**config.mk**
```make
export PLATFORM = asap7
export DESIGN_NAME = spi_slave
export DESIGN_NICKNAME = d
export VERILOG_FILES = /design/src/rtl/spi_slave.sv
export SDC_FILE = /design/constraint.sdc
export NUM_CORES = 1
export LEC_CHECK = 0
export BUFFER_PORTS_ARGS = -buffer_cell BUFx2_ASAP7_75t_R
export CAP_MARGIN = 20
export CORE_MARGIN = 2
export CORE_UTILIZATION = 40
export CORNER = TC
export DETAILED_ROUTE_END_ITERATION = 7
export GPL_TIMING_DRIVEN = 0
export PLACE_DENSITY = 0.64
export SYNTH_ARGS = -nofsm -noshare
export SYNTH_HDL_FRONTEND = slang
export SYNTH_SLANG_ARGS = --single-unit
```
**constraint.sdc**
```tcl
# times in ps, capacitances in fF
create_clock -name clk -period 440 [get_ports clk]
set_input_delay 0 -clock clk [delete_from_list [all_inputs] [get_ports clk]]
set_output_delay 0 -clock clk [all_outputs]
set_load 2 [all_outputs]
```
**src/rtl/spi_slave.sv**
```systemverilog
// SPI responder: synchronised sclk/ss/mosi, all CPOL/CPHA modes, one-deep tx holding register.
// Define SPI_SLAVE_MISO_TRISTATE_EN to float miso while deselected or in reset.
module spi_slave #(
  parameter int SYNC_STAGES = 2
) (
  input  logic       clk,
  input  logic       reset,
  input  logic       cpol,
  input  logic       cpha,
  input  logic       sclk,
  input  logic       ss,
  input  logic       mosi,
  output logic       miso,
  input  logic [7:0] tx_data,
  input  logic       tx_load,
  output logic       tx_ready,
  output logic       tx_underrun,
  output logic [7:0] rx_data,
  output logic       rx_valid,
  output logic       busy,
  output logic [1:0] stateout
);

  localparam logic [1:0] IDLE  = 2'd0;
  localparam logic [1:0] LOAD  = 2'd1;
  localparam logic [1:0] SHIFT = 2'd2;

  logic [SYNC_STAGES-1:0] sclk_sr, ss_sr, mosi_sr;
  logic       sclk_s, ss_s, mosi_s;
  logic       sclk_d, ss_d;
  logic [1:0] state;
  logic [2:0] cnt;
  logic [7:0] rx_shift, tx_shift, hold;
  logic       hold_full;
  logic       rise, fall, lead, trail;
  logic       sample_e, shift_e, ss_fall, reload, drive;

  // ss chain clears low so a transfer in flight at reset
  // release never looks like a fresh falling edge
  always_ff @(posedge clk or posedge reset) begin
    if (reset) begin
      sclk_sr <= '0;
      ss_sr   <= '0;
      mosi_sr <= '0;
      sclk_d  <= 1'b0;
      ss_d    <= 1'b0;
    end else begin
      sclk_sr <= {sclk_sr[SYNC_STAGES-2:0], sclk};
      ss_sr   <= {ss_sr[SYNC_STAGES-2:0], ss};
      mosi_sr <= {mosi_sr[SYNC_STAGES-2:0], mosi};
      sclk_d  <= sclk_s;
      ss_d    <= ss_s;
    end
  end

  assign sclk_s   = sclk_sr[SYNC_STAGES-1];
  assign ss_s     = ss_sr[SYNC_STAGES-1];
  assign mosi_s   = mosi_sr[SYNC_STAGES-1];
  assign rise     = sclk_s & ~sclk_d;
  assign fall     = ~sclk_s & sclk_d;
  assign lead     = cpol ? fall : rise;
  assign trail    = cpol ? rise : fall;
  assign sample_e = cpha ? trail : lead;
  assign shift_e  = cpha ? lead : trail;
  assign ss_fall  = ss_d & ~ss_s;

  // cpha=0 reloads on the shift edge after the 8th sample,
  // cpha=1 reloads on the 8th sample edge itself
  always_comb begin
    reload = 1'b0;
    if (!ss_s) begin
      if (state == LOAD)
        reload = 1'b1;
      else if (state == SHIFT)
        reload = cpha ? (sample_e && cnt == 3'd7)
                      : (shift_e && cnt == 3'd0);
    end
  end

  always_ff @(posedge clk or posedge reset) begin
    if (reset) begin
      state       <= IDLE;
      cnt         <= 3'd0;
      rx_shift    <= 8'h00;
      tx_shift    <= 8'h00;
      rx_data     <= 8'h00;
      rx_valid    <= 1'b0;
      tx_underrun <= 1'b0;
    end else begin
      rx_valid    <= 1'b0;
      tx_underrun <= 1'b0;
      if (ss_s) begin
        state    <= IDLE;
        cnt      <= 3'd0;
        rx_shift <= 8'h00;
        tx_shift <= 8'h00;
      end else begin
        case (state)
          IDLE: if (ss_fall) state <= LOAD;
          LOAD: state <= SHIFT;
          default: begin
            if (sample_e) begin
              rx_shift <= {rx_shift[6:0], mosi_s};
              cnt      <= cnt + 3'd1;
              if (cnt == 3'd7) begin
                rx_data  <= {rx_shift[6:0], mosi_s};
                rx_valid <= 1'b1;
              end
            end
            if (shift_e && cnt != 3'd0)
              tx_shift <= {tx_shift[6:0], 1'b0};
          end
        endcase
        if (reload) begin
          tx_shift    <= hold_full ? hold : 8'h00;
          tx_underrun <= ~hold_full;
        end
      end
    end
  end

  always_ff @(posedge clk or posedge reset) begin
    if (reset) begin
      hold      <= 8'h00;
      hold_full <= 1'b0;
    end else if (tx_load) begin
      hold      <= tx_data;
      hold_full <= 1'b1;
    end else if (reload) begin
      hold_full <= 1'b0;
    end
  end

  assign drive    = ~reset & ~ss_s & (state != IDLE);
  assign busy     = ~ss_s & (state != IDLE);
  assign tx_ready = ~hold_full;
  assign stateout = state;

`ifdef SPI_SLAVE_MISO_TRISTATE_EN
  assign miso = drive ? tx_shift[7] : 1'bz;
`else
  assign miso = drive ? tx_shift[7] : 1'b0;
`endif

endmodule

```
**asap7_excerpts/config.mk**
```make
# Excerpt of asap7/config.mk
# The design's config.mk overrides what is set with ?=.
export DONT_USE_CELLS          = *x1p*_ASAP7* *xp*_ASAP7*
export DONT_USE_CELLS          += SDF* ICG*
export IO_PLACER_H             ?= M4
export IO_PLACER_V             ?= M5
export PLACE_DENSITY ?= 0.60
export MIN_ROUTING_LAYER       ?= M2
export MIN_CLK_ROUTING_LAYER   ?= M4
export MAX_ROUTING_LAYER       ?= M7
```
**asap7_excerpts/tech.lef**
```lef
# Excerpt of asap7/lef/asap7_tech_1x_201209.lef
LAYER M1
  TYPE ROUTING ;
  DIRECTION VERTICAL ;
  PITCH 0.036 ;
  WIDTH 0.018 ;
END M1
LAYER M2
  TYPE ROUTING ;
  DIRECTION HORIZONTAL ;
  WIDTH 0.018 ;
  PITCH 0.045 0.036 ;
END M2
LAYER M3
  TYPE ROUTING ;
  DIRECTION VERTICAL ;
  PITCH 0.036 ;
  WIDTH 0.018 ;
END M3
LAYER M4
  TYPE ROUTING ;
  DIRECTION HORIZONTAL ;
  PITCH 0.048 ;
  WIDTH 0.024 ;
END M4
LAYER M5
  TYPE ROUTING ;
  DIRECTION VERTICAL ;
  PITCH 0.048 ;
  WIDTH 0.024 ;
END M5
LAYER M6
  TYPE ROUTING ;
  DIRECTION HORIZONTAL ;
  PITCH 0.064 ;
  WIDTH 0.032 ;
END M6
LAYER M7
  TYPE ROUTING ;
  DIRECTION VERTICAL ;
  PITCH 0.064 ;
  WIDTH 0.032 ;
  TYPE ROUTING ;
  DIRECTION VERTICAL ;
END M7
# Excerpt of asap7/lef/asap7sc7p5t_28_R_1x_220121a.lef
SITE asap7sc7p5t
  CLASS CORE ;
  SIZE 0.054 BY 0.270 ;
END asap7sc7p5t
```
**asap7_excerpts/setRC.tcl**
```tcl
# Excerpt of asap7/setRC.tcl
# kohm/um and fF/um, for estimates until the routed wires are extracted.
set_layer_rc -layer M2 -resistance 4.62311E-02 -capacitance 1.84542E-01
set_layer_rc -layer M3 -resistance 3.63251E-02 -capacitance 1.53955E-01
set_layer_rc -layer M4 -resistance 2.03083E-02 -capacitance 1.89434E-01
set_layer_rc -layer M5 -resistance 1.93005E-02 -capacitance 1.71593E-01
set_layer_rc -layer M6 -resistance 1.18619E-02 -capacitance 1.76146E-01
set_layer_rc -layer M7 -resistance 1.25311E-02 -capacitance 1.47030E-01
set_wire_rc -signal -resistance 3.23151E-02 -capacitance 1.73323E-01
set_wire_rc -clock -resistance 5.13971E-02 -capacitance 1.44549E-01
```
**asap7_excerpts/cells.lib**
```liberty
/* Excerpt of the cell library that the flow read, with its values unchanged. Cells: for some kinds
   of gate, the type with the most total area after synthesis (run 1). Some cells of the worst setup
   path after synthesis (run 1) are included. Some of that path's arcs have their delay table, with
   only the index points near the path's slews and loads. Of an arc's conditions, only those that
   set its delay on the path are kept. Units and nominal conditions, the same in each file, are
   given once. Everything else is left out. */
/* asap7/lib/NLDM/asap7sc7p5t_AO_RVT_TT_nldm_211120.lib.gz */
library (asap7sc7p5t_AO_RVT_TT_nldm_211120) {
  delay_model : table_lookup;
  capacitive_load_unit (1,ff);
  leakage_power_unit : "1pW";
  time_unit : "1ps";
  voltage_unit : "1V";
  nom_temperature : 25;
  nom_voltage : 0.7;
  operating_conditions (PVT_0P7V_25C) {
    process : 1;
    temperature : 25;
    voltage : 0.7;
  }
  lu_table_template (delay_template_7x7_x1) {
    variable_1 : input_net_transition;
    variable_2 : total_output_net_capacitance;
  }
  cell (AO32x2_ASAP7_75t_R) {
    area : 0.13122;
    pin (Y) {
      direction : output;
      function : "(A1 * A2 * A3) + (B1 * B2)";
      timing () {
        related_pin : "B1";
        timing_sense : positive_unate;
        timing_type : combinational;
        when : "(A1 * A2 * !A3 * B2)";
        cell_rise (delay_template_7x7_x1) {
          index_1 ("20, 40");
          index_2 ("1.44, 2.88");
          values ( \
            "32.9062, 37.3414", \
            "39.1005, 43.525" \
          );
        }
      }
    }
    pin (A1) {
      direction : input;
      capacitance : 0.508399;
    }
    pin (A2) {
      direction : input;
      capacitance : 0.416656;
    }
    pin (A3) {
      direction : input;
      capacitance : 0.463995;
    }
    pin (B1) {
      direction : input;
      capacitance : 0.444464;
    }
    pin (B2) {
      direction : input;
      capacitance : 0.401344;
    }
  }
}
/* asap7/lib/NLDM/asap7sc7p5t_INVBUF_RVT_TT_nldm_220122.lib.gz */
library (asap7sc7p5t_INVBUF_RVT_TT_nldm_211120) {
  cell (INVx1_ASAP7_75t_R) {
    area : 0.04374;
    leakage_power () {
      value : 51.1588;
    }
    pin (Y) {
      direction : output;
      function : "!A";
    }
    pin (A) {
      direction : input;
      capacitance : 0.619928;
    }
  }
}
/* asap7/lib/NLDM/asap7sc7p5t_OA_RVT_TT_nldm_211120.lib.gz */
library (asap7sc7p5t_OA_RVT_TT_nldm_211120) {
  cell (OA21x2_ASAP7_75t_R) {
    area : 0.10206;
    leakage_power () {
      value : 177.822;
    }
    pin (Y) {
      direction : output;
      function : "(A1 * B) + (A2 * B)";
    }
    pin (A1) {
      direction : input;
      capacitance : 0.554684;
    }
    pin (A2) {
      direction : input;
      capacitance : 0.584891;
    }
    pin (B) {
      direction : input;
      capacitance : 0.572654;
    }
  }
}
/* asap7/lib/NLDM/asap7sc7p5t_SEQ_RVT_TT_nldm_220123.lib */
library (asap7sc7p5t_SEQ_RVT_TT_nldm_220123) {
  lu_table_template (delay_template_7x7) {
    variable_1 : input_net_transition;
    variable_2 : total_output_net_capacitance;
  }
  cell (DFFASRHQNx1_ASAP7_75t_R) {
    area : 0.37908;
    leakage_power () {
      value : 288.555;
    }
    pin (QN) {
      direction : output;
      function : "IQN";
      timing () {
        related_pin : "CLK";
        timing_sense : non_unate;
        timing_type : rising_edge;
        cell_fall (delay_template_7x7) {
          index_1 ("5, 10");
          index_2 ("2.88, 5.76");
          values ( \
            "67.2161, 80.6453", \
            "68.9454, 82.3745" \
          );
        }
      }
    }
    pin (CLK) {
      direction : input;
      capacitance : 0.462899;
    }
    pin (D) {
      direction : input;
      capacitance : 0.561679;
    }
    pin (RESETN) {
      direction : input;
      capacitance : 0.73979;
    }
    pin (SETN) {
      direction : input;
      capacitance : 1.07945;
    }
    ff (IQN,IQNN) {
      clear : "!SETN";
      clocked_on : "CLK";
      next_state : "!D";
      preset : "!RESETN";
    }
  }
}
/* asap7/lib/NLDM/asap7sc7p5t_SIMPLE_RVT_TT_nldm_211120.lib.gz */
library (asap7sc7p5t_SIMPLE_RVT_TT_nldm_211120) {
  lu_table_template (delay_template_7x7_x1) {
    variable_1 : input_net_transition;
    variable_2 : total_output_net_capacitance;
  }
  cell (AND3x1_ASAP7_75t_R) {
    area : 0.08748;
    pin (Y) {
      direction : output;
      function : "(A * B * C)";
      timing () {
        related_pin : "B";
        timing_sense : positive_unate;
        timing_type : combinational;
        cell_fall (delay_template_7x7_x1) {
          index_1 ("20, 40, 80, 160");
          index_2 ("1.44, 2.88, 5.76");
          values ( \
            "22.4385, 27.3335, 36.799", \
            "27.6454, 32.6509, 42.161", \
            "34.7575, 39.8673, 49.4251", \
            "44.2734, 49.5903, 59.1919" \
          );
        }
      }
    }
    pin (A) {
      direction : input;
      capacitance : 0.589755;
    }
    pin (B) {
      direction : input;
      capacitance : 0.553015;
    }
    pin (C) {
      direction : input;
      capacitance : 0.55229;
    }
  }
  cell (AND4x2_ASAP7_75t_R) {
    area : 0.11664;
    pin (Y) {
      direction : output;
      function : "(A * B * C * D)";
      timing () {
        related_pin : "B";
        timing_sense : positive_unate;
        timing_type : combinational;
        cell_rise (delay_template_7x7_x1) {
          index_1 ("10, 20");
          index_2 ("2.88, 5.76");
          values ( \
            "40.0818, 47.7807", \
            "42.3004, 49.9744" \
          );
        }
      }
    }
    pin (A) {
      direction : input;
      capacitance : 0.594102;
    }
    pin (B) {
      direction : input;
      capacitance : 0.551155;
    }
    pin (C) {
      direction : input;
      capacitance : 0.548683;
    }
    pin (D) {
      direction : input;
      capacitance : 0.565816;
    }
  }
  cell (NAND2x1_ASAP7_75t_R) {
    area : 0.08748;
    pin (Y) {
      direction : output;
      function : "(!A) + (!B)";
      timing () {
        related_pin : "B";
        timing_sense : negative_unate;
        timing_type : combinational;
        cell_rise (delay_template_7x7_x1) {
          index_1 ("5, 10, 20");
          index_2 ("2.88, 5.76");
          values ( \
            "17.3441, 28.825", \
            "19.0423, 30.5922", \
            "22.6515, 34.1504" \
          );
        }
      }
    }
    pin (A) {
      direction : input;
      capacitance : 0.990183;
    }
    pin (B) {
      direction : input;
      capacitance : 0.990331;
    }
  }
}
```
Yosys cells after proc, flatten, opt, wreduce, memory -nomap -nowiden
Cells that the tools add are included.

Logic and storage cells: 80. Register bits: 47. Output and inout bits: 15. Input bits: 16.

Mux-type cells: 31. Bitwise operators: 12. Reduce and logical (&&, ||, !) cells: 16. Eq/ne operators: 6. $add $sub $neg: 1.

Operators by type and width (number): two-way mux 8 bit (5); two-way mux 7 bit (3); two-way mux 1 bit (17); two-way mux 3 bit (3); nonzero test 3 bit (3); bitwise AND 1 bit (6); inverter 1 bit (6); AND reduction 2 bit (3); nonzero test 2 bit (3); two-way mux 2 bit (2); one-hot mux 2 bit (2 select lines) (1); AND reduction 4 bit (1); adder 3 x 1 -> 3 bit (second input constant) (1); == test 3 bit (second input constant) (1); logical AND 1 bit (3); zero test 3 bit (1); != test 3 x 1 -> 1 bit (second input constant) (1); != test 3 bit (second input constant) (1); == test 2 x 1 -> 1 bit (second input constant) (1); == test 2 bit (second input constant) (1); zero test 2 bit (1); != test 2 x 1 -> 1 bit (second input constant) (1); OR reduction 2 bit (1).

Depth between registers and ports, before layout
Gate-level depths: netlist (run 1).

Word-level depth: 11. Gate-level depth with buffers: 7. Depth with buffers taken out: 5.

Least setup slack after synthesis (run 1)
OpenSTA, ideal clock, no wires.

Kind: register to register. Start: register cnt[0]. End: register tx_shift[2]. Cell stages (with the launch flop): 6. Buffers on the path: 0. Arrival time: 241.9 ps. Period minus slack after synthesis: 262.8 ps. Slack: 177.2 ps. Setup time: 21.0 ps. Data required time: 419.0 ps. Cells stage by stage: DFFASRHQNx1 AND3x1 NAND2x1 AO221x2 AND4x2 AO32x2.

Cells in the longest elaborated chain, start to end: 8. Elaborated cells on any way between the ends: 15. Classes of those cells: 2 x eq/ne; 6 x mux; 7 x reduce/logical.

Ends and longest elaborated chain: start: declaration (line 32) `logic [2:0] cnt;`; start signal: assignment (line 104) `cnt <= cnt + 3'd1;`; == test 3 bit / zero test 3 bit (equally long branches) (line 75, 76); logical AND 1 bit, on equally long branches (line 75, 76); two-way mux 1 bit (line 75) `reload = cpha ? (sample_e && cnt == 3'd7)`; two-way mux 1 bit (line 74) `else if (state == SHIFT)`; two-way mux 1 bit (line 72) `if (state == LOAD)`; two-way mux 1 bit (line 71) `if (!ss_s) begin`; != test 3 x 1 -> 1 bit (no source line), or another cell as far along; AND reduction 2 bit (no source line) / two-way mux 8 bit (equally long branches); end signal: assignment (line 111) `tx_shift <= {tx_shift[6:0], 1'b0};`; end signal: assignment (line 115) `tx_shift <= hold_full ? hold : 8'h00;`; end: declaration (line 33) `logic [7:0] rx_shift, tx_shift, hold;`.

Parallel ways exist; a longest one is shown, timed or not. A chain may end at the register's enable or synchronous reset.

Worst setup path after layout (run 1)
Start: register state[0] (netlist: stateout[0]). End: output miso.

Cells in the longest elaborated chain, start to end: 3.

Ends and longest elaborated chain: start: declaration (line 31) `logic [1:0] state;`; start signal: assignment (line 82) `state <= IDLE;`; start signal: assignment (line 93) `state <= IDLE;`; start signal: assignment (line 99) `IDLE: if (ss_fall) state <= LOAD;`; nonzero test 2 bit (line 134) `assign drive = ~reset & ~ss_s & (state != IDLE);`; bitwise AND 1 bit (line 134); two-way mux 1 bit (line 142) `assign miso = drive ? tx_shift[7] : 1'b0;`; end: declaration (line 13) `output logic miso,`.

Every way passes these cells.

Use of the excerpt's cells after synthesis (run 1)
Instances and area: DFFASRHQNx1 (number 47, area of all instances 17.817 µm²); OA21x2 (number 22, area of all instances 2.245 µm²); INVx1 (number 49, area of all instances 2.143 µm²); NAND2x1 (number 22, area of all instances 1.925 µm²); AND3x1 (number 13, area of all instances 1.137 µm²); AO32x2 (number 1, area of all instances 0.131 µm²); AND4x2 (number 1, area of all instances 0.117 µm²); other types (25) (number 92, area of all instances 9.798 µm²); total (number 247, area of all instances 35.313 µm²).

Worst setup path after synthesis (run 1), arc by arc
OpenSTA, ideal clock, no wires.

Kind: register to register. Launch clock arrival: 0.0 ps.

Arc by arc: DFFASRHQNx1 (pins CLK to QN, edge in and out rise to fall, slew at the input 0.0 ps, load capacitance 3.53 fF, cell delay 68.5 ps, output arrival 68.5 ps); AND3x1 (pins B to Y, edge in and out fall to fall, slew at the input 42.3 ps, load capacitance 2.01 fF, cell delay 30.0 ps, output arrival 98.5 ps); NAND2x1 (pins B to Y, edge in and out fall to rise, slew at the input 17.2 ps, load capacitance 3.77 fF, cell delay 25.2 ps, output arrival 123.7 ps); AO221x2 (pins A2 to Y, edge in and out rise to rise, slew at the input 39.7 ps, load capacitance 2.21 fF, cell delay 41.6 ps, output arrival 165.4 ps); AND4x2 (pins B to Y, edge in and out rise to rise, slew at the input 18.7 ps, load capacitance 3.67 fF, cell delay 44.1 ps, output arrival 209.5 ps); AO32x2 (pins B1 to Y, edge in and out rise to rise, slew at the input 27.0 ps, load capacitance 0.56 fF, cell delay 32.4 ps, output arrival 241.9 ps).

Arrival time: 241.9 ps. Data required time: 419.0 ps. Slack: 177.2 ps.

==> results.ini, run 1 <==
[cts]
numCtsBuffers = 5
clock_latency_ps = 57
htreeDepth = 2
cts_tree = built
cts_buffer_depth = 2
cts_root_buffer = BUFx2
clk_pin_slew_ps = 42
cts.sinks = 47

[floorplanning]
ioPinCount = 31
die_x_um = 13.4
die_area_sq_um = 179
start_util_pct = 41.2
row_count = 34
die_h_um = 13.4
core_area_sq_um = 85.8

[global_routing]
grt_pass1_wl_mm = 1.13
m2_usage_pct = 11.1
grt_busiest_layer = M2
grt_overflow = 0
gr-usage-m4_pct = 1.46
grt_pass1_vias = 2338
grt_max_degree = 27
grt_usage_pct = 4.70
m3_usage_pct = 8.90

[final_layout]
num_antenna_cells = 0
layout-drive-gt1-share_pct = 39.0
nets = 392
area_delta_synth_final_pct = 29.8
instances_no_fill = 445
fillers = 474

[yosys]
ys_top_cells_by_area = DFFASRHQNx1, OA21x2, INVx1, NAND2x1, OA211x2
ys_top_cells_by_count = INVx1, DFFASRHQNx1, NAND2x1, OA21x2, AO21x1
async_reset_ff_share_pct = 100
yosys.cell_types.count = 32
synthCells = 247
post-synth-top-count-cell = INVx1
ys_seq_elements = 47
synth_top_area_share_pct = 50.5
synthAdderAreaFrac_pct = 0
ys_seq_area_share_pct = 50.5
avgSynthCellArea_sq_um = 0.143
synth_comb_area_leader = compound AO/OA/AOI/OAI gates
synth_compound_area_share_pct = 22.9
syn_area_sq_um = 35.3
ys.flop_type = DFFASRHQNx1
yosysTopAreaCell = DFFASRHQNx1
yosys_warnings = 1
synth_xor_area_share_pct = 1.86
synthSimpleGateAreaFrac_pct = 15.4

[routing]
dr.first_iter.drc_count = 110
firstDrtPassIters = 4
via_count = 2710
drt-vias-per-instance = 6.09
ant_nets = 0
finalWirelength_um = 681
drc = 0
wl_per_cell_um = 1.53

[timing]
fmax_mhz = 3310
rsz0062_at_grt = no
final_max_slew_viol_count = 0
setup_viol = 0
fin_skew_ps = 6.43
fin_crit_sh_pct = 68.6
tightest_slew_ps = 94.7
maxSlewHeadroom_pct = 70.4
setup-tns-final_ps = 0
fin_crit_ps = 302
finalHoldViolCount = 0

[power]
powerDensity_nw_per_um2 = 4600
p_leak_nw = 32.3
peakVddDrop_v = 0.00112

[status]
status = completed

[worst_setup_path]
cp.arrival_ps = 302
cp-end-kind = primary output
critPathKind = reg -> out
critPathRequiredTime_ps = 440
cp_max_fo = 10
start_kind = flop

[run]
drv_cap = 0

[place]
hpwl_um = 479
finalWeightedCongestion = 0.565
dp_cells = 392
numPortBuffers = 30

[worst_hold_path]
min_path_type = in -> reg

==> sequential cells by signal (all words and copies together), names as in the netlist <==
register     flops
cnt              3
hold             8
hold_full        1
mosi_sr          2
rx_data          8
rx_shift         7
rx_valid         1
sclk_d           1
sclk_sr          2
ss_d             1
ss_sr            2
stateout         2
tx_shift         8
tx_underrun      1
==> cell type report <==
class / instances / area, sq um / share of cell area, %
Clock inverter: 1 / 0.102 / 0.223
Multi-Input combinational cell: 136 / 14.2 / 30.9
Tie cell: 47 / 2.06 / 4.49
Sequential cell: 47 / 17.8 / 38.9
Clock buffer: 7 / 0.612 / 1.34
Timing Repair Buffer: 76 / 5.79 / 12.6
Tap cell: 68 / 1.98 / 4.33
Inverter: 51 / 2.27 / 4.96
Buffer: 12 / 1.04 / 2.26
==> timing repair <==
item / 4_1_cts / 5_1_grt
resized for setup: 0 / 0
hold buffers: 43 / 2
setup buffers: 0 / 0
hold endpoints to repair: 33 / 2
==> final timing paths <==
path,endpoint,from,cells after the start,slack (ps)
setup / recovery,miso,stateout[0]$_DFFE_PP0P_,5,138
hold / removal,mosi_sr[0]$_DFF_PP0_,mosi,5,5
setup reg to reg,tx_shift[2]$_DFFE_PP0P_,cnt[0]$_DFFE_PP0P_,5,143
hold reg to reg,sclk_sr[1]$_DFF_PP0_,sclk_sr[0]$_DFF_PP0_,1,39
max in group asynchronous,tx_shift[5]$_DFFE_PP0P_,reset,6,371
min in group asynchronous,rx_shift[0]$_DFFE_PP0P_,reset,6,13
==> power by group <==
part	switching [mW]	leakage [nW]	internal, mW	total [mW]
Clock	0.0407	0.776	0.0230	0.0637
Sequential	0.00437	7.49	0.0894	0.0937
Combinational	0.0265	24.0	0.0271	0.0536
==> cell families (layout without fill, tap and decap cells) <==
family | after synthesis | count (layout)
compound gates | 71 | 71
xor+xnor | 4 | 4
buf+inv | 63 | 147
flops | 47 | 47
other cells | 1 | 47
simple gates | 61 | 61
==> cell usage in the layout (no fill, tap or decap), types with 2 or more instances in the layout <==
cell type	n
BUFx2	90
INVx1	48
DFFASRHQNx1	47
TIEHIx1	47
NAND2x1	22
OA21x2	22
AO21x1	14
AND3x1	13
OR3x1	13
OA211x2	12
AO221x1	7
AO32x1	6
NOR2x1	5
INVx2	3
AO221x2	3
XOR2x2	2
OR2x2	2
AND2x2	2
BUFx6f	2
AOI21x1	2
==> layer usage <==
layer,wire (um),vias to the layer above
M7,0,-
M6,0,0
M5,21,0
M4,59,26
M3,329,139
M2,271,1506
M1,-,1039
==> stage by stage <==
step	util [%]	hold slack [ps]	power (mW)	instance area, sq um	setup slack, ps
6_report	53.4	4.80	0.211	45.8	138
5_1_grt	53.4	0.807	0.219	45.8	125
4_1_cts	53.3	1.09	0.212	45.7	137
3_5_place_dp	48.8	5.51	0.143	41.8	157
3_3_place_gp	48.4	5.41	0.142	41.5	156
2_1_floorplan	-	-10.4	0.134	37.3	177
==> worst max-delay path: stages, from the launching register on <==
cell and delay [ps]:
DFFASRHQNx1 86, INVx1 40, BUFx2 43, OA21x2 30, AND3x1 24, BUFx2 21
(Power assumes the default switching activity.)
==> run 2: changes to the inputs <==
--- a/config.mk
+++ b/config.mk
@@ -5,6 +5,7 @@
 export SDC_FILE = /design/constraint.sdc
 export NUM_CORES = 1
 export LEC_CHECK = 0
+export ABC_AREA = 1
 export BUFFER_PORTS_ARGS = -buffer_cell BUFx2_ASAP7_75t_R
 export CAP_MARGIN = 20
 export CORE_MARGIN = 2
==> constraint.sdc (replaced) <==
# times in ps, capacitances in fF
create_clock -name clk -period 300 [get_ports clk]
set_input_delay 0 -clock clk [delete_from_list [all_inputs] [get_ports clk]]
set_output_delay 0 -clock clk [all_outputs]
set_load 2 [all_outputs]
==> run 2 against run 1 <==
Utilization is 1.1 points higher; global-route usage is 0.47 points lower; first-iteration DRC count is 50% lower; sequential share of layout area is 1.3 points higher; critical path depth is 3 higher; largest power group unchanged; register-to-register slack worse by 130 ps; power is 62% higher; cell count is 7.0% lower; wire length is 15% lower; flip-flop and latch count stayed put; combinational power is 94% higher; critical path type is now reg -> reg.
==> results.ini, run 2 <==
[timing]
finalHoldViolCount = 0
setup-tns-final_ps = 0
final_max_slew_viol_count = 0
setup_viol = 0
hold_ws_ps = 1.63
tightest_slew_ps = 129
fin_crit_sh_pct = 95.0
fmax_mhz = 3510
rsz0062_at_grt = no
fin_crit_ps = 285
maxSlewHeadroom_pct = 59.7
fin_skew_ps = 5.49

[cts]
cts_tree = built
clock_latency_ps = 54
numCtsBuffers = 5
cts_root_buffer = BUFx2
clk_pin_slew_ps = 40
htreeDepth = 2
cts.sinks = 47
cts_buffer_depth = 2

[yosys]
yosys.cell_types.count = 23
ys_top_cells_by_count = DFFASRHQNx1, INVx1, OAI21x1
async_reset_ff_share_pct = 100
syn_area_sq_um = 34.0
ys.flop_type = DFFASRHQNx1
synth_top_area_share_pct = 52.4
ys_seq_elements = 47
yosys_warnings = 1
yosysTopAreaCell = DFFASRHQNx1
ys_seq_area_share_pct = 52.4
post-synth-top-count-cell = DFFASRHQNx1
ys_top_cells_by_area = DFFASRHQNx1, OAI21x1, NAND2x1, NOR2x1, OR2x2
synthCells = 221
avgSynthCellArea_sq_um = 0.154

[power]
powerDensity_nw_per_um2 = 7700
p_clk_share_pct = 22.0
switchingPower_mw = 0.123
combinationalPowerShare_pct = 30.6
p_leak_nw = 30.8
p_sw_share_pct = 36.0
p_int_mw = 0.218
power_mw = 0.341
peakVddDrop_v = 0.00239
seqPwrFrac_pct = 47.4

[routing]
ant_nets = 0
drt-vias-per-instance = 5.43
via_count = 2247
drc = 0
firstDrtPassIters = 3
wl_per_cell_um = 1.40
finalWirelength_um = 580
dr.first_iter.drc_count = 55

[floorplanning]
die_area_sq_um = 175
ioPinCount = 31
die_h_um = 13.2
die_x_um = 13.2
row_count = 33
core_area_sq_um = 81.3
start_util_pct = 41.8

[final_layout]
reg_top3 = hold x8, rx_data x8, tx_shift x8
seqCellArea_sq_um = 17.8
num_antenna_cells = 0
nets = 365
mostFrequentLayoutCells = BUFx2, DFFASRHQNx1, TIEHIx1
area_delta_synth_final_pct = 30.5
layout-drive-gt1-share_pct = 36.2
mostFrequentLayoutCell = BUFx2
fillers = 473
multiInputGateArea_sq_um = 14.2
instances_no_fill = 414

[global_routing]
grt_pass1_wl_mm = 1.02
grt_usage_pct = 4.23
grt_overflow = 0
grt_max_degree = 29
grt_pass1_vias = 2235

[run]
drv_cap = 0

[status]
status = completed

[worst_setup_path]
cp-end-kind = flop
critPathKind = reg -> reg
start_kind = flop
cp_max_fo = 7
critPathRequiredTime_ps = 337
cp.arrival_ps = 322

[place]
hpwl_um = 414
dp_cells = 363
finalWeightedCongestion = 0.527
numPortBuffers = 29

[worst_hold_path]
min_path_type = in -> async

-- run 2: path summary, 6_finish.rpt --
check	startpoint	endpoint	slack [ps]	depth (start not counted)
max in group asynchronous	reset	rx_shift[5]$_DFFE_PP0P_	221	5
setup reg to reg	sclk_sr[1]$_DFF_PP0_	tx_shift[1]$_DFFE_PP0P_	15	8
setup / recovery	sclk_sr[1]$_DFF_PP0_	tx_shift[1]$_DFFE_PP0P_	15	8
hold / removal	reset	ss_sr[0]$_DFF_PP0_	2	4
hold reg to reg	ss_sr[0]$_DFF_PP0_	ss_sr[1]$_DFF_PP0_	42	1
min in group clk	ss	ss_sr[0]$_DFF_PP0_	6	5
-- run 2: cell families after synthesis --
family,share of synthesized area (%)
and+or+nand+nor,21.0
AOI/OAI and AO/OA,19.9
DFF,52.4
buffers and inverters,6.13
xor gates and xnor gates,0.472
other,0.129
-- run 2: layer usage --
metal  routed length, um  share of wire [%]  GRT usage (%)  up-vias
M7                     0                  0              0        -
M6                     0                  0              0        0
M5                    16                2.8           1.12        0
M4                    43                7.4           1.97       18
M3                   276                 48           8.09       63
M2                   243                 42           9.53     1261
M1                     -                  -              -      905
-- run 2: final cells by class --
class	count	share of cell area, %
tap	66	4.34
inverter	35	3.68
sequential	47	40.2
timing repair buffer	75	13.2
tie	47	4.63
buffer	4	1.08
clock buffer	6	0.986
multi-input combinational	134	31.9
-- run 2: what timing repair did --
item,CTS,global route
pin swaps,3,0
hold buffers,38,1
hold endpoints to repair,37,2
setup buffers,5,1
endpoints found under the setup margin,15,11
gates cloned,0,0
resized for setup,1,1
-- run 2: power groups by stage --
stage	clock network, mW	logic [mW]	registers, mW
after floorplan	0	0.0787	0.166
after global placement	0	0.0903	0.168
after detailed placement	0	0.0921	0.168
after CTS	0.0768	0.103	0.163
after global routing	0.0815	0.111	0.163
final	0.0752	0.104	0.162
-- run 2: metrics by stage --
stage | cell area, sq um | utilization (%) | worst slack [ps]
global placement | 40.1 | 49.3 | -25.8
floorplan | 36.0 | - | -2.26
CTS | 44.1 | 54.3 | 4.45
detailed placement | 40.3 | 49.6 | -29.6
global route | 44.4 | 54.6 | 2.74
finish | 44.4 | 54.6 | 15.0
-- run 2: critical path, stage by stage, from the launching register on --
cell         delay, ps
DFFASRHQNx1         88
BUFx3               31
OAI21x1             18
NAND3x1             18
NAND2x1             19
AOI21x1             16
AOI21x1             41
NAND2x1             18
OAI21x1             15
==> run 3: changes to the inputs <==
==> constraint.sdc (replaced) <==
# times in ps, capacitances in fF
create_clock -name clk -period 290 [get_ports clk]
set_input_delay 0 -clock clk [delete_from_list [all_inputs] [get_ports clk]]
set_output_delay 0 -clock clk [all_outputs]
set_load 2 [all_outputs]
==> run 3 against run 2 <==
Wire length up 0.17%; power up 11%; critical endpoint is now cnt[0]$_DFFE_PP0P_; flip-flop and latch count unchanged; highest routed layer unchanged.
==> results.ini, run 3 (synthesis gave the netlist of run 2 again) <==
[worst_setup_path]
ff2ff_setup_slack_ps = 11
r2r_end = cnt[0]$_DFFE_PP0P_
crit_chain = BUFx6f -> OAI21x1 -> AO21x1 -> OA21x2 -> NAND2x2 -> BUFx3 -> AND2x2 -> AOI21x1
rr_startpoint = sclk_sr[1]$_DFF_PP0_
cpLargestDelayFamily = flip-flops
r2r_cells = 8
start_kind = flop
timing.critical_path.from = sclk_sr[1]$_DFF_PP0_
cp.arrival_ps = 314
cp_max_fo = 9
critPathRequiredTime_ps = 325
slowest_stage = DFFASRHQNx1
critPathKind = reg -> reg
path_depth = 8
cp-end-kind = flop
crit_buf_inv = 2
slowest_delay_ps = 79

[routing]
drc = 0
dr.first_iter.drc_count = 34
ant_nets = 0
via_count = 2235
route.m4.wl_um = 42
m2Wirelength_um = 248
wl_per_cell_um = 1.37
finalWirelength_um = 581
firstDrtPassIters = 2
drt-vias-per-instance = 5.28
wl_m3_um = 275

[final_layout]
num_antenna_cells = 0
reg_top3 = hold x8, rx_data x8, tx_shift x8
fin_area_sq_um = 45.4
mostFrequentLayoutCell = BUFx2
nets = 372
layout-drive-gt1-share_pct = 37.8
instances_no_fill = 423
mostFrequentLayoutCells = BUFx2, DFFASRHQNx1, TIEHIx1
area_delta_synth_final_pct = 33.6

[global_routing]
grt_busiest_layer = M2
grt_pass1_wl_mm = 1.00
gr-usage-m4_pct = 1.79
m3_usage_pct = 8.02
grt_overflow = 0
m2_usage_pct = 9.81
grt_usage_pct = 4.23
grt_max_degree = 25
grt_pass1_vias = 2153

[worst_hold_path]
min_path_type = in -> reg
worstHoldStart = ss
hold_depth = 5
whs_endpoint = ss_sr[0]$_DFF_PP0_

[floorplanning]
row_count = 33
die_area_sq_um = 175
die_h_um = 13.2
ioPinCount = 31
start_util_pct = 41.8
die_x_um = 13.2
core_area_sq_um = 81.3

[timing]
rsz0062_at_grt = no
fmax_mhz = 3580
maxSlewHeadroom_pct = 66.3
fin_skew_ps = 5.90
final_max_slew_viol_count = 0
setup_viol = 0
finalHoldViolCount = 0
tightest_slew_ps = 108
fin_crit_sh_pct = 96.3
worst_slack_ps = 10.7
fin_crit_ps = 279

[power]
powerDensity_nw_per_um2 = 8370
seqPwrFrac_pct = 44.0
p_sw_share_pct = 34.0
switchingPower_mw = 0.129
combinationalPowerShare_pct = 29.3
p_clk_share_pct = 26.7
p_int_mw = 0.251
p_leak_nw = 32.3
power_mw = 0.380
peakVddDrop_v = 0.00280

[cts]
htreeDepth = 2
cts_root_buffer = BUFx2
cts_buffer_depth = 2
clk_pin_slew_ps = 40
numCtsBuffers = 5
cts_tree = built
clock_latency_ps = 55
cts.sinks = 47

[status]
status = completed

[place]
placed_area_sq_um = 40.4
hpwl_um = 409
finalWeightedCongestion = 0.537
dp_cells = 363
pre_cts_slack_ps = -38.0
numPortBuffers = 29

[run]
drv_cap = 0

-- run 3: changes by cell type in the layout (fill, tap and decap cells not counted), sizes merged --
cell  before  now
BUF       85   94
-- run 3: worst max-delay path by stage --
stage,to,slack (ps)
detailed placement,rx_data[0]$_DFFE_PP0P_,-38
global placement,rx_data[0]$_DFFE_PP0P_,-36
CTS,rx_shift[1]$_DFFE_PP0P_,2
finish,cnt[0]$_DFFE_PP0P_,11
floorplan,rx_data[0]$_DFFE_PP0P_,-12
global route,tx_shift[3]$_DFFE_PP0P_,1
-- run 3: area by class of cell --
cell class / instances / area, sq um
Clock buffer: 8 / 0.787
Inverter: 35 / 1.63
Sequential cell: 47 / 17.8
Tie cell: 47 / 2.06
Timing Repair Buffer: 82 / 6.56
Fill cell: 463 / 35.9
Multi-Input combinational cell: 134 / 14.2
Tap cell: 66 / 1.92
Buffer: 4 / 0.481
-- run 3: per-stage QoR --
stage	utilization [%]	TNS (ps)	hold WS (ps)
final	55.9	0	6.62
after global routing	55.9	0	2.87
after CTS	55.4	0	2.93
after detailed placement	49.7	-533	5.51
after global placement	49.3	-483	5.45
after floorplan	-	-121	-10.4
-- run 3: what timing repair did --
item	4_1_cts	5_1_grt
setup endpoints to repair	20	16
pin swaps	3	2
setup buffers	8	3
endpoints found under the hold margin	35	0
hold buffers	41	0
gates resized for setup	1	1
-- run 3: power by group through the flow --
stage | sequential, mW | combinational (mW) | clock (mW)
detailed placement | 0.173 | 0.0955 | 0
global route | 0.168 | 0.118 | 0.110
CTS | 0.167 | 0.110 | 0.105
finish | 0.167 | 0.111 | 0.102
global placement | 0.173 | 0.0933 | 0
floorplan | 0.172 | 0.0813 | 0
-- run 3: per-layer routing --
layer  vias to the layer above  share of wire, %
M2                        1226                43
M4                          17               7.2
M3                          71                47
M6                           0                 0
M7                           -                 0
M5                           0               2.4
M1                         921                 -
-- run 3: worst min-delay path, stage by stage --
cell and delay, ps:
BUFx2 15, BUFx2 17, BUFx2 17, BUFx2 17
BUFx2 17
